File: src/rtl/sim_tick_gen.sv
`default_nettype none
// ============================================================================
// Module   : sim_tick_gen
// Brief    : Multi-channel programmable tick generator with free-run, freeze
//            and counted single-step control. Optional macro SIM_TICK_CNT_EN
//            adds a 32-bit channel-0 tick counter output (TICK_CNT).
// Revision : 1.0 - initial release
// ============================================================================
module sim_tick_gen #(
    parameter int NUM_CH    = 4,
    parameter int DIV_W     = 16,
    parameter int DIV_RESET = 50000,
    parameter int STEP_W    = 8
) (
    input  logic                                       CLK_50MHZ,
    input  logic                                       RST,
    input  logic                                       RUN_EN,
    input  logic                                       CFG_WE,
    input  logic [((NUM_CH > 1) ? $clog2(NUM_CH) : 1)-1:0] CFG_CH,
    input  logic [DIV_W-1:0]                           CFG_DIV,
    input  logic                                       STEP_REQ,
    input  logic [STEP_W-1:0]                          STEP_COUNT,
    output logic                                       STEP_BUSY,
    output logic [NUM_CH-1:0]                          TICK,
    output logic [NUM_CH-1:0]                          SIM_CLK,
`ifdef SIM_TICK_CNT_EN
    output logic [31:0]                                TICK_CNT,
`endif
    output logic [7:0]                                 LED
);

    localparam int                CH_W       = (NUM_CH > 1) ? $clog2(NUM_CH) : 1;
    localparam logic [DIV_W-1:0]  c_DIV_INIT = DIV_W'(DIV_RESET);

    typedef enum logic [1:0] {
        S_IDLE = 2'd0,
        S_RUN  = 2'd1,
        S_STEP = 2'd2
    } state_t;

    state_t              r_state;
    logic [STEP_W-1:0]   r_remaining;
    logic                r_stepBusy;
    logic                r_runEnQ;

    logic [DIV_W-1:0]    r_cnt [NUM_CH];
    logic [DIV_W-1:0]    r_div [NUM_CH];
    logic [NUM_CH-1:0]   r_tick;
    logic [NUM_CH-1:0]   r_simClk;

    logic [NUM_CH-1:0]   w_term;
    logic [NUM_CH-1:0]   w_cfgHit;
    logic                w_enable;
    logic                w_tick0Now;

    assign w_enable = (r_state == S_RUN) || (r_state == S_STEP);

    // Terminal-count and config-hit decode per channel; a divide of 0 behaves as 1.
    generate
        for (genvar i = 0; i < NUM_CH; i++) begin : g_ch
            logic [DIV_W-1:0] w_divEff;
            assign w_divEff    = (r_div[i] == '0) ? DIV_W'(1) : r_div[i];
            assign w_term[i]   = (r_cnt[i] == (w_divEff - DIV_W'(1)));
            assign w_cfgHit[i] = CFG_WE && (CFG_CH == CH_W'(i));
        end
    endgenerate

    // Channel 0 tick being registered on this edge; a colliding config write suppresses it.
    assign w_tick0Now = w_enable && w_term[0] && !w_cfgHit[0];

    always_ff @(posedge CLK_50MHZ) begin
        if (RST) begin
            for (int i = 0; i < NUM_CH; i++) begin
                r_cnt[i] <= '0;
                r_div[i] <= c_DIV_INIT;
            end
            r_tick   <= '0;
            r_simClk <= '0;
        end else begin
            for (int i = 0; i < NUM_CH; i++) begin
                if (w_cfgHit[i]) begin
                    r_div[i]  <= CFG_DIV;
                    r_cnt[i]  <= '0;
                    r_tick[i] <= 1'b0;
                end else if (w_enable) begin
                    if (w_term[i]) begin
                        r_cnt[i]    <= '0;
                        r_tick[i]   <= 1'b1;
                        r_simClk[i] <= ~r_simClk[i];
                    end else begin
                        r_cnt[i]  <= r_cnt[i] + DIV_W'(1);
                        r_tick[i] <= 1'b0;
                    end
                end else begin
                    r_tick[i] <= 1'b0;
                end
            end
        end
    end

    always_ff @(posedge CLK_50MHZ) begin
        if (RST) begin
            r_state     <= S_IDLE;
            r_remaining <= '0;
            r_stepBusy  <= 1'b0;
            r_runEnQ    <= 1'b0;
        end else begin
            r_runEnQ <= RUN_EN;
            case (r_state)
                S_IDLE: begin
                    if (RUN_EN) begin
                        r_state <= S_RUN;
                    end else if (STEP_REQ && (STEP_COUNT != '0)) begin
                        r_state     <= S_STEP;
                        r_remaining <= STEP_COUNT;
                        r_stepBusy  <= 1'b1;
                    end
                end
                S_RUN: begin
                    if (!RUN_EN) begin
                        r_state <= S_IDLE;
                    end
                end
                S_STEP: begin
                    if (RUN_EN) begin
                        r_state     <= S_RUN;
                        r_remaining <= '0;
                        r_stepBusy  <= 1'b0;
                    end else if (w_tick0Now) begin
                        // Busy falls on the same edge that registers the final tick.
                        if (r_remaining == STEP_W'(1)) begin
                            r_state     <= S_IDLE;
                            r_remaining <= '0;
                            r_stepBusy  <= 1'b0;
                        end else begin
                            r_remaining <= r_remaining - STEP_W'(1);
                        end
                    end
                end
                default: begin
                    r_state     <= S_IDLE;
                    r_remaining <= '0;
                    r_stepBusy  <= 1'b0;
                end
            endcase
        end
    end

`ifdef SIM_TICK_CNT_EN
    logic [31:0] r_tickCnt;

    always_ff @(posedge CLK_50MHZ) begin
        if (RST) begin
            r_tickCnt <= '0;
        end else if (w_tick0Now) begin
            r_tickCnt <= r_tickCnt + 32'd1;
        end
    end

    assign TICK_CNT = r_tickCnt;
`endif

    assign TICK      = r_tick;
    assign SIM_CLK   = r_simClk;
    assign STEP_BUSY = r_stepBusy;
    assign LED       = {5'b00000, r_runEnQ, r_stepBusy, r_simClk[0]};

endmodule
`default_nettype wire

File: config.mk
export PLATFORM = ihp-sg13g2
export DESIGN_NAME = sim_tick_gen
export DESIGN_NICKNAME = d
export VERILOG_FILES = /design/src/rtl/sim_tick_gen.sv
export SDC_FILE = /design/constraint.sdc
export NUM_CORES = 1
export LEC_CHECK = 0
export CORE_UTILIZATION = 55
export CTS_CLUSTER_SIZE = 5
export DETAILED_ROUTE_END_ITERATION = 12
export DONT_BUFFER_PORTS = 1
export PLACE_DENSITY = 0.72
export SLEW_MARGIN = 10
export SYNTH_ARGS = -nofsm -noshare
export SYNTH_HDL_FRONTEND = slang
export SYNTH_SLANG_ARGS = --single-unit
File: constraint.sdc
create_clock -name CLK_50MHZ -period 2 [get_ports CLK_50MHZ]
set_clock_uncertainty 0.1 [all_clocks]
set_input_delay 0.4 -clock CLK_50MHZ [delete_from_list [all_inputs] [get_ports CLK_50MHZ]]
set_output_delay 0.4 -clock CLK_50MHZ [all_outputs]
set_load 0.005 [all_outputs]
==> results of run 1 <==
through the flow:
stage / area (um^2) / util [%]
final: 20900 / 65.3
after global routing: 20900 / 65.3
after CTS: 20500 / 64.0
after detailed placement: 18800 / 58.9
after global placement: 18800 / 58.9
after floorplan: 19100 / -
sequential cells by signal, indices dropped and copies added (netlist names):
signal / count
TICK: 4
r_state: 2
r_div: 64
r_remaining: 8
r_runEnQ: 1
SIM_CLK: 4
r_cnt: 64
STEP_BUSY: 1
metal layers:
layer / track usage [%] / share of wire (%) / wire length, um
Metal2: 25.1 / 53 / 18300
Metal3: 15.1 / 42 / 14600
Metal4: 0.218 / 4.4 / 1520
Metal5: 0 / 0.21 / 73
power groups by stage:
stage / logic (mW) / registers, mW / clock network [mW]
6_report: 0.453 / 4.10 / 3.47
5_1_grt: 0.506 / 4.11 / 3.64
4_1_cts: 0.419 / 4.10 / 3.50
3_5_place_dp: 0.409 / 4.13 / 0
3_3_place_gp: 0.404 / 4.13 / 0
2_1_floorplan: 0.363 / 4.10 / 0
layout make-up:
cell class              count  area, um^2  share of cell area (%)
repair buffers            148        1230                    5.88
inverters                  49         267                    1.28
tie cells                 153        1110                    5.32
clock inverters            12        65.3                   0.313
clock buffers              49        1500                    7.21
multi-input cells         926        9450                    45.2
flip-flops and latches    148        7250                    34.8
cells in the mapped netlist:
library cell / count / area, um^2
a21o_1: 8 / 102
a21oi_1: 80 / 726
a221oi_1: 12 / 174
a22oi_1: 14 / 152
and2_1: 37 / 336
and3_1: 12 / 152
and4_1: 16 / 232
buf_1: 83 / 602
buf_16: 2 / 90.7
buf_2: 26 / 236
buf_4: 9 / 131
buf_8: 2 / 47.2
dfrbpq_1: 148 / 7250
inv_1: 49 / 267
mux2_1: 13 / 236
nand2_1: 200 / 1450
nand2_2: 2 / 21.8
nand2b_1: 16 / 145
nand3_1: 69 / 626
nand3b_1: 16 / 203
nand4_1: 30 / 327
nor2_1: 83 / 602
nor2_2: 10 / 109
nor2b_1: 24 / 218
nor3_1: 48 / 435
nor3_2: 4 / 65.3
nor4_1: 39 / 425
nor4_2: 12 / 261
o21ai_1: 43 / 390
or2_1: 8 / 72.6
or3_1: 13 / 165
or4_1: 13 / 189
tiehi: 1 / 7.26
tielo: 1 / 7.26
xnor2_1: 62 / 900
xor2_1: 42 / 610
cells by family (layout without fill, tap and decap cells):
logic type,after synthesis,in the layout,share of synthesized area (%)
other cells,2,153,0.0808
buf+inv,171,258,7.65
compound gates,157,157,8.59
flops,148,148,40.4
mux,13,13,1.31
xor+xnor,104,104,8.40
simple gates,652,652,33.6
what timing repair did:
action / 4_1_cts / 5_1_grt
setup endpoints to repair: 10 / 76
setup buffers: 3 / 26
endpoints found under the hold margin: 4 / 20
pin swaps: 5 / 25
gates resized for setup: 3 / 24
hold buffers: 3 / 3
final timing paths:
check | slack [ns] | to | cells past startpoint
worst max-delay path | 0.01 | r_remaining[0]$_SDFFE_PP0P_ | 13
worst min-delay path | -0.004 | r_div[1][7]$_SDFFCE_PN0P_ | 1
worst max register to register | 0.01 | r_remaining[0]$_SDFFE_PP0P_ | 13
worst min register to register | 0.23 | r_div[2][0]$_SDFFCE_PN0P_ | 2
critical path: cells and delay by family, from the launching register on:
| kind | cells | cell delay [ns] |
|---|---|---|
| AOI/OAI and AO/OA | 2 | 0.19 |
| and+or+nand+nor | 6 | 0.87 |
| DFF | 1 | 0.19 |
| buffers and inverters | 5 | 0.54 |
==> metrics.csv, run 1 <==
stage,metric,value,unit
clock_network,clk_latency,0.38,ns
die,coreArea,0.0320,mm^2
die,dieArea,0.0465,mm^2
placement,hpwl,25.2,mm
routing,drc,0,
power_and_ir_drop,vdd_ir_drop_max,15.1,mV
worst_setup_path,crit_path_end_kind,register,
clock_network,cts-root-buf,buf_8,
synth,seq_area_frac_synth,40.4,%
sta,hold_slack,-0.00394,ns
synth,yosysUniqueCellTypes,36,
grt,antenna_found_initial,0,
worst_setup_path,critPathLaunchType,register,
grt,grt_usage,9.85,%
synth,syn_avg_cell_area,14.4,um^2
placement,dp_cells,1389,
die,die_h,216,um
min_path,min_path_type,in2reg,
finish,nets,1506,
synth,yosys_warnings,1,
synth,ys_ff_latch,148,
power_and_ir_drop,power_frac_clock,43.2,%
sta,maxSlewViolCount,0,
clock_network,cts.sinks,148,
status,status,finished with violations,
power_and_ir_drop,total_power,8.02,mW
placement,preCtsSetupSlack,-0.0671,ns
sta,tightest_slew,0.400,ns
worst_setup_path,path_max_fanout,8,
finish,final_common_cell,nand2_1,
worst_setup_path,cpPeakStageDelay,0.26,ns
clock_network,h-tree-depth,5,
power_and_ir_drop,p_int,6.61,mW
power_and_ir_drop,cellLeakagePower,790,nW
sta,post-route-min-period,1.99,ns
sta,fin_ws,0.0116,ns
placement,portBuffers,0,
clock_network,cts_tree,built,
die,initial_utilization,56.2,%
finish,layout_common_cells,"nand2_1 (200), tiehi (148), dfrbpq_1 (146)",
finish,syn_to_final_growth,16.2,%
routing,wire_per_inst,23.3,um
sta,rsz0062_at_grt,yes,
clock_network,clk_pin_slew,0.03,ns
sta,fin_crit_sh,99.4,%
grt,grt_max_degree,59,
worst_setup_path,critPathRequiredTime,2.15,ns
routing,viasPerCell,6.03,
routing,drt_iter0_markers,523,
grt,gr-total-overflow,0,
die,pin_count,48,
power_and_ir_drop,cellPowerDensity,384,mW/mm^2
routing,via_count,8958,
sta,drv_fanout,2,
grt,grt_pass1_wl,54.0,mm
sta,setup_viol,0,
die,die_w,216,um
worst_setup_path,path_cells,buf_2 > or4_1 > buf_2 > buf_1 > or4_1 > a21oi_1 > a221oi_1 > nor2_1 > nand4_1 > buf_4 > buf_1 > nand3b_1 > nand3_1,
die,rows,47,
finish,instances_no_fill,1485,
power_and_ir_drop,pwr-share-comb,5.6,%
finish,n_fill_cell,1662,
sta,tns,0,ns
power_and_ir_drop,switching_power,1.41,mW
synth,synthCells,1247,
placement,gp_congestion,0.507,
routing,wirelength,34.6,mm
worst_setup_path,crit_start,r_div[0][2]$_SDFFCE_PN0P_,
die,taps,0,
finish,antennaDiodeCount,0,
finish,drive_above_1_share,7.61,%
worst_setup_path,path_class,reg2reg,
routing,ant_nets,0,
min_path,hold_start,RST,
worst_setup_path,r2r_start,r_div[0][2]$_SDFFCE_PN0P_,
sta,slew_headroom,84.1,%
grt,grt_pass1_vias,8620,
clock_network,cts.path.max_buffers,3,
sta,hold_viol,6,
worst_setup_path,cp.arrival,2.14,ns
synth,synth_area,0.0180,mm^2
power_and_ir_drop,p_sw_share,17.6,%
routing,drt_pass1_iterations,4,
status,violations,"hold timing, fanout limit",
power_and_ir_drop,pwr-share-seq,51.1,%
worst_setup_path,slowest_stage,or4_1,
sta,max_freq,0.503,GHz
clock_network,cts_buffers,49,
run,max_cap_violations,0,
No activity file was read; power rests on OpenSTA's default activity.
==> inputs of run 2 (changes only) <==
--- a/config.mk
+++ b/config.mk
@@ -5,11 +5,13 @@
 export SDC_FILE = /design/constraint.sdc
 export NUM_CORES = 1
 export LEC_CHECK = 0
-export CORE_UTILIZATION = 55
+export CELL_PAD_IN_SITES_DETAIL_PLACEMENT = 1
+export CELL_PAD_IN_SITES_GLOBAL_PLACEMENT = 1
+export CORE_UTILIZATION = 40
 export CTS_CLUSTER_SIZE = 5
 export DETAILED_ROUTE_END_ITERATION = 12
 export DONT_BUFFER_PORTS = 1
-export PLACE_DENSITY = 0.72
+export PLACE_DENSITY = 0.67
 export SLEW_MARGIN = 10
 export SYNTH_ARGS = -nofsm -noshare
 export SYNTH_HDL_FRONTEND = slang
==> metrics.csv, run 2 (synthesized netlist as in run 1, its figures left out) <==
stage,metric,value,unit,change
status,status,finished with violations,,
status,violations,"hold timing, fanout limit",,
worst_setup_path,reg2reg_depth,9,,-4
worst_setup_path,critPathRequiredTime,2.16,ns,about the same
clock_network,cts-root-buf,buf_8,,
routing,via_count,8975,,+0.19%
power_and_ir_drop,total_power,8.11,mW,+1.1%
finish,postLayoutCoreUtil,48.8,%,-16 points
routing,drc,0,,unchanged
placement,preCtsSetupSlack,-0.0489,ns,+0.0182 ns
finish,n_fill_cell,3085,,+86%
min_path,whs_path_depth,1,,unchanged
routing,wire_per_inst,25.7,um,+10%
finish,syn_to_final_growth,19.3,%,
die,taps,0,,unchanged
sta,fin_crit_sh,95.4,%,-4.0 points
worst_setup_path,path_cells,nor4_2 > nand4_1 > nand2_1 > mux2_1 > a221oi_1 > nand4_1 > buf_2 > nor3_2 > mux2_1,,
finish,final_common_cell,nand2_1,,
routing,wirelength,39.0,mm,+13%
sta,maxSlewViolCount,0,,unchanged
worst_setup_path,path_max_fanout,4,,-4
finish,multi_input_area,0.00957,mm^2,+1.3%
die,die_w,247,um,+14%
worst_setup_path,cpLargestDelayFamily,simple AND/OR/NAND/NOR gates,,
worst_setup_path,crit_path_end_kind,register,,
sta,rsz0062_at_grt,yes,,
run,max_cap_violations,0,,unchanged
finish,drive_above_1_share,10.1,%,+2.5 points
sta,fin_ws,0.0918,ns,+0.0803 ns
clock_network,cts.sinks,148,,unchanged
finish,antennaDiodeCount,0,,unchanged
finish,layout_common_cells,"nand2_1 (199), tiehi (148), buf_1 (145)",,
grt,antenna_found_initial,0,,unchanged
clock_network,clk_latency,0.38,ns,about the same
worst_setup_path,path_class,reg2reg,,
routing,viasPerCell,5.91,,-2.0%
grt,grt_pass1_wl,60.7,mm,+12%
routing,drt_pass1_iterations,4,,unchanged
finish,top_regs,"r_cnt: 64 flops, r_div: 64 flops, r_remaining: 8 flops",,
finish,instances_no_fill,1518,,+2.2%
clock_network,cts_buffers,49,,unchanged
placement,hpwl,29.2,mm,+16%
die,dieArea,0.0610,mm^2,+31%
worst_setup_path,cpPeakStageDelay,0.24,ns,-0.02 ns
min_path,hold_start,RST,,
finish,final_area,0.0214,mm^2,+2.7%
sta,max_freq,0.524,GHz,+4.2%
worst_setup_path,regToRegEndpoint,SIM_CLK[3]$_SDFFE_PP0P_,,
finish,nets,1539,,+2.2%
sta,hold_slack,-0.00315,ns,+0.000788 ns
placement,dp_cells,1414,,+1.8%
die,coreArea,0.0439,mm^2,+37%
grt,gr-total-overflow,0,,unchanged
sta,post-route-min-period,1.91,ns,-0.0803 ns
grt,grt_pass1_vias,9189,,+6.6%
finish,regArea,0.00726,mm^2,+0.13%
clock_network,h-tree-depth,5,,unchanged
routing,wl_metal4,650,um,-57%
min_path,min_path_type,in2reg,,
routing,wl_metal3,16.7,mm,+14%
power_and_ir_drop,vdd_ir_drop_max,16.0,mV,+6.2%
placement,gp_congestion,0.493,,-2.7%
sta,tightest_slew,0.360,ns,-0.0399 ns
worst_setup_path,r2r_start,r_div[3][3]$_SDFFCE_PN0P_,,
grt,grt_max_degree,44,,-25%
routing,routedLengthmetal2,21.7,mm,+18%
worst_setup_path,path_buf_inv,1,,-4
sta,setup_viol,0,,unchanged
placement,dpl-instance-area,0.0191,mm^2,+1.3%
clock_network,cts_tree,built,,
routing,drt_iter0_markers,454,,-13%
sta,hold_viol,4,,-2
worst_setup_path,rrSetupSlack,0.09,ns,+0.08 ns
routing,ant_nets,0,,unchanged
worst_setup_path,cp.arrival,2.07,ns,-0.07 ns
power_and_ir_drop,cellLeakagePower,1370,nW,+73%
clock_network,cts.path.max_buffers,3,,unchanged
sta,tns,0,ns,unchanged
die,die_h,247,um,+14%
min_path,min_to,r_div[0][5]$_SDFFCE_PN0P_,,
worst_setup_path,slowest_stage,nor4_2,,
power_and_ir_drop,cellPowerDensity,378,mW/mm^2,-1.5%
sta,drv_fanout,1,,-1
clock_network,clk_pin_slew,0.03,ns,about the same
grt,grt_usage,8.40,%,-1.4 points
die,rows,55,,+17%
die,pin_count,48,,unchanged
placement,portBuffers,0,,unchanged
sta,slew_headroom,85.6,%,+1.6 points
die,initial_utilization,40.9,%,-15 points
worst_setup_path,critPathLaunchType,register,,
## run 2: worst max path at each step
stage | endpoint | depth (start not counted) | startpoint
after floorplan | r_cnt[0][7]$_SDFFCE_PN0P_ | 12 | r_div[0][7]$_SDFFCE_PN0P_
after global placement | STEP_BUSY$_SDFFE_PP0P_ | 10 | r_div[0][8]$_SDFFCE_PN1P_
after detailed placement | r_cnt[1][12]$_SDFFCE_PN0P_ | 11 | r_div[1][1]$_SDFFCE_PN0P_
after CTS | r_remaining[4]$_SDFFE_PP0P_ | 11 | r_div[0][14]$_SDFFCE_PN1P_
after global routing | r_remaining[2]$_SDFFE_PP0P_ | 12 | r_div[0][13]$_SDFFCE_PN0P_
final | SIM_CLK[3]$_SDFFE_PP0P_ | 9 | r_div[3][3]$_SDFFCE_PN0P_
## run 2: power breakdown
| group | switching (mW) | internal (mW) |
|---|---|---|
| Sequential | 0.0459 | 4.05 |
| Clock | 1.12 | 2.39 |
| Combinational | 0.303 | 0.203 |
## run 2: worst register-to-register path, stage delays in order (launching register included)
cell and delay (ns):
dfrbpq_1 0.21, nor4_2 0.25, nand4_1 0.19, nand2_1 0.11, mux2_1 0.18, a221oi_1 0.17
nand4_1 0.18, buf_2 0.13, nor3_2 0.10, mux2_1 0.18
## run 2: layout make-up
class,instances,share of cell area (%)
clock buffer,49,7.02
clock inverter,12,0.305
inverter,49,1.25
multi-input combinational,926,44.7
sequential,148,33.9
tie,153,5.18
timing repair buffer,181,7.71
## run 2: timing repair
action,CTS,global route
pin swaps,6,49
endpoints found under the setup margin,13,73
endpoints found under the hold margin,11,2
hold buffers,2,3
cloned,0,0
resized for setup,5,63
setup buffers,4,33
## run 2: metal layers
metal,part of all wire [%],vias up,global-route usage (%)
Metal1,-,4730,-
Metal2,56,4128,21.7
Metal3,43,114,12.8
Metal4,1.7,3,0.0428
Metal5,0.036,-,0
==> inputs of run 3 (changes only) <==
--- a/config.mk
+++ b/config.mk
@@ -5,13 +5,14 @@
 export SDC_FILE = /design/constraint.sdc
 export NUM_CORES = 1
 export LEC_CHECK = 0
+export CAP_MARGIN = 20
 export CELL_PAD_IN_SITES_DETAIL_PLACEMENT = 1
 export CELL_PAD_IN_SITES_GLOBAL_PLACEMENT = 1
 export CORE_UTILIZATION = 40
 export CTS_CLUSTER_SIZE = 5
 export DETAILED_ROUTE_END_ITERATION = 12
 export DONT_BUFFER_PORTS = 1
-export PLACE_DENSITY = 0.67
+export PLACE_DENSITY = 0.64
 export SLEW_MARGIN = 10
 export SYNTH_ARGS = -nofsm -noshare
 export SYNTH_HDL_FRONTEND = slang
==> constraint.sdc (replaced) <==
create_clock -name CLK_50MHZ -period 2.2 [get_ports CLK_50MHZ]
set_clock_uncertainty 0.1 [all_clocks]
set_input_delay 0.44 -clock CLK_50MHZ [delete_from_list [all_inputs] [get_ports CLK_50MHZ]]
set_output_delay 0.44 -clock CLK_50MHZ [all_outputs]
set_load 0.005 [all_outputs]
==> metrics.csv, run 3 (synthesized netlist as in run 1, its figures left out) <==
stage,metric,value,unit,change
status,status,finished with violations,,
status,violations,fanout limit,,
placement,gp_congestion,0.488,,-1.1%
clock_network,cts_hold_buffers,0,,-2
power_and_ir_drop,cellLeakagePower,1430,nW,+4.8%
placement,preCtsSetupSlack,0.0334,ns,+0.0823 ns
run,max_cap_violations,0,,unchanged
clock_network,cts_buffers,49,,unchanged
routing,via_count,8496,,-5.3%
sta,maxSlewViolCount,0,,unchanged
sta,tightest_slew,0.384,ns,+0.0235 ns
grt,antenna_found_initial,0,,unchanged
worst_setup_path,path_max_fanout,5,,+1
routing,wire_per_inst,26.2,um,+2.0%
die,die_h,247,um,unchanged
grt,grt_pass1_vias,8981,,-2.3%
worst_setup_path,rrSetupSlack,0.17,ns,+0.08 ns
sta,setup_viol,0,,unchanged
routing,drt_iter0_markers,389,,-14%
worst_setup_path,crit_start,r_div[3][13]$_SDFFCE_PN0P_,,
worst_setup_path,crit_path_end_kind,register,,
sta,hold_viol,0,,-4
sta,post-route-min-period,2.03,ns,+0.120 ns
clock_network,cts.path.max_buffers,3,,unchanged
clock_network,cts-root-buf,buf_8,,
worst_setup_path,reg2reg_depth,10,,+1
clock_network,clk_pin_slew,0.03,ns,about the same
finish,drive_above_1_share,6.70,%,-3.4 points
die,coreArea,0.0439,mm^2,unchanged
worst_setup_path,path_class,reg2reg,,
power_and_ir_drop,vdd_ir_drop_max,5.65,mV,-65%
routing,drc,0,,unchanged
sta,drv_fanout,1,,unchanged
clock_network,h-tree-depth,5,,unchanged
finish,postLayoutCoreUtil,46.3,%,-2.5 points
sta,slew_headroom,84.7,%,-0.94 points
routing,viasPerCell,5.93,,+0.35%
die,pin_count,48,,unchanged
finish,top_regs,"r_cnt: 64 flops, r_div: 64 flops, r_remaining: 8 flops",,
routing,ant_nets,0,,unchanged
placement,dp_cells,1365,,-3.5%
finish,layout_common_cells,"nand2_1 (199), tiehi (148), dfrbpq_1 (147)",,
power_and_ir_drop,cellPowerDensity,359,mW/mm^2,-5.1%
die,dieArea,0.0610,mm^2,unchanged
sta,max_freq,0.493,GHz,-5.9%
die,rows,55,,unchanged
min_path,whs_path_depth,1,,unchanged
clock_network,cts.sinks,148,,unchanged
routing,wirelength,37.5,mm,-3.8%
finish,nets,1453,,-5.6%
die,initial_utilization,40.9,%,unchanged
grt,grt_pass1_wl,59.5,mm,-1.9%
clock_network,cts_tree,built,,
routing,drt_pass1_iterations,4,,unchanged
worst_setup_path,worstSetupEndpoint,SIM_CLK[3]$_SDFFE_PP0P_,,
sta,fin_ws,0.172,ns,+0.0799 ns
finish,final_common_cell,nand2_1,,
die,die_w,247,um,unchanged
worst_setup_path,regToRegEndpoint,SIM_CLK[3]$_SDFFE_PP0P_,,
grt,grt_usage,8.21,%,-0.19 points
worst_setup_path,critPathRequiredTime,2.35,ns,+0.19 ns
worst_setup_path,cp.arrival,2.18,ns,+0.11 ns
clock_network,clk_latency,0.37,ns,about the same
finish,instances_no_fill,1432,,-5.7%
placement,portBuffers,0,,unchanged
die,taps,0,,unchanged
worst_setup_path,r2r_start,r_div[3][13]$_SDFFCE_PN0P_,,
grt,grt_max_degree,62,,+41%
worst_setup_path,critPathLaunchType,register,,
grt,gr-total-overflow,0,,unchanged
min_path,min_path_type,in2reg,,
sta,fin_crit_sh,92.2,%,-3.2 points
finish,syn_to_final_growth,13.2,%,
placement,hpwl,28.6,mm,-1.9%
finish,antennaDiodeCount,0,,unchanged
[run 3: per-stage QoR]
step	TNS (ns)	area, um^2	hold WS (ns)	total power, mW
3_5_place_dp	0	18700	0.217	4.14
2_1_floorplan	0	19100	0.198	4.06
4_1_cts	0	20200	0.0238	7.35
5_1_grt	-0.0600	20300	0.00747	7.55
3_3_place_gp	0	18700	0.210	4.13
6_report	0	20300	0.0267	7.30
[run 3: cell type report]
class | instances | area, um^2
fillers | 3097 | 23600
flip-flops and latches | 148 | 7250
inverters | 49 | 267
tie cells | 153 | 1110
repair buffers | 95 | 773
clock buffers | 49 | 1500
clock inverters | 12 | 65.3
multi-input cells | 926 | 9360
[run 3: critical path: stages (launching register included)]
cell      delay (ns)
dfrbpq_1        0.22
nor4_2          0.15
buf_2           0.13
nand4_1         0.14
or3_1           0.17
a221oi_1        0.17
and4_1          0.19
nand4_1         0.16
buf_1           0.15
nor3_1          0.14
mux2_1          0.19
[run 3: how the worst min path moves through the flow]
stage	start	endpoint	slack [ns]
2_1_floorplan	SIM_CLK[1]$_SDFFE_PP0P_	SIM_CLK[1]$_SDFFE_PP0P_	0.20
3_3_place_gp	r_div[0][0]$_SDFFCE_PN0P_	r_div[0][0]$_SDFFCE_PN0P_	0.21
3_5_place_dp	r_div[0][0]$_SDFFCE_PN0P_	r_div[0][0]$_SDFFCE_PN0P_	0.22
4_1_cts	RST	r_div[3][3]$_SDFFCE_PN0P_	0.02
5_1_grt	RST	r_div[3][3]$_SDFFCE_PN0P_	0.007
6_report	RST	r_div[3][3]$_SDFFCE_PN0P_	0.03
[run 3: where the power goes]
| part | total [mW] | internal, mW | switching, mW |
|---|---|---|---|
| registers | 3.74 | 3.68 | 0.0576 |
| logic | 0.380 | 0.142 | 0.238 |
| clock network | 3.19 | 2.17 | 1.01 |
| total | 7.30 | 5.99 | 1.31 |
[run 3: per-layer routing]
layer	track usage (%)	vias up	wire, um
Metal5	0	-	0
Metal4	0.193	0	699
Metal3	12.5	87	16100
Metal2	21.0	3858	20700
Metal1	-	4551	-
[run 3: what timing repair did]
| action | CTS | global route |
|---|---|---|
| hold endpoints to repair | 0 | 0 |
| setup buffers | 0 | 6 |
| endpoints found under the setup margin | 0 | 38 |
| gates resized for setup | 0 | 10 |
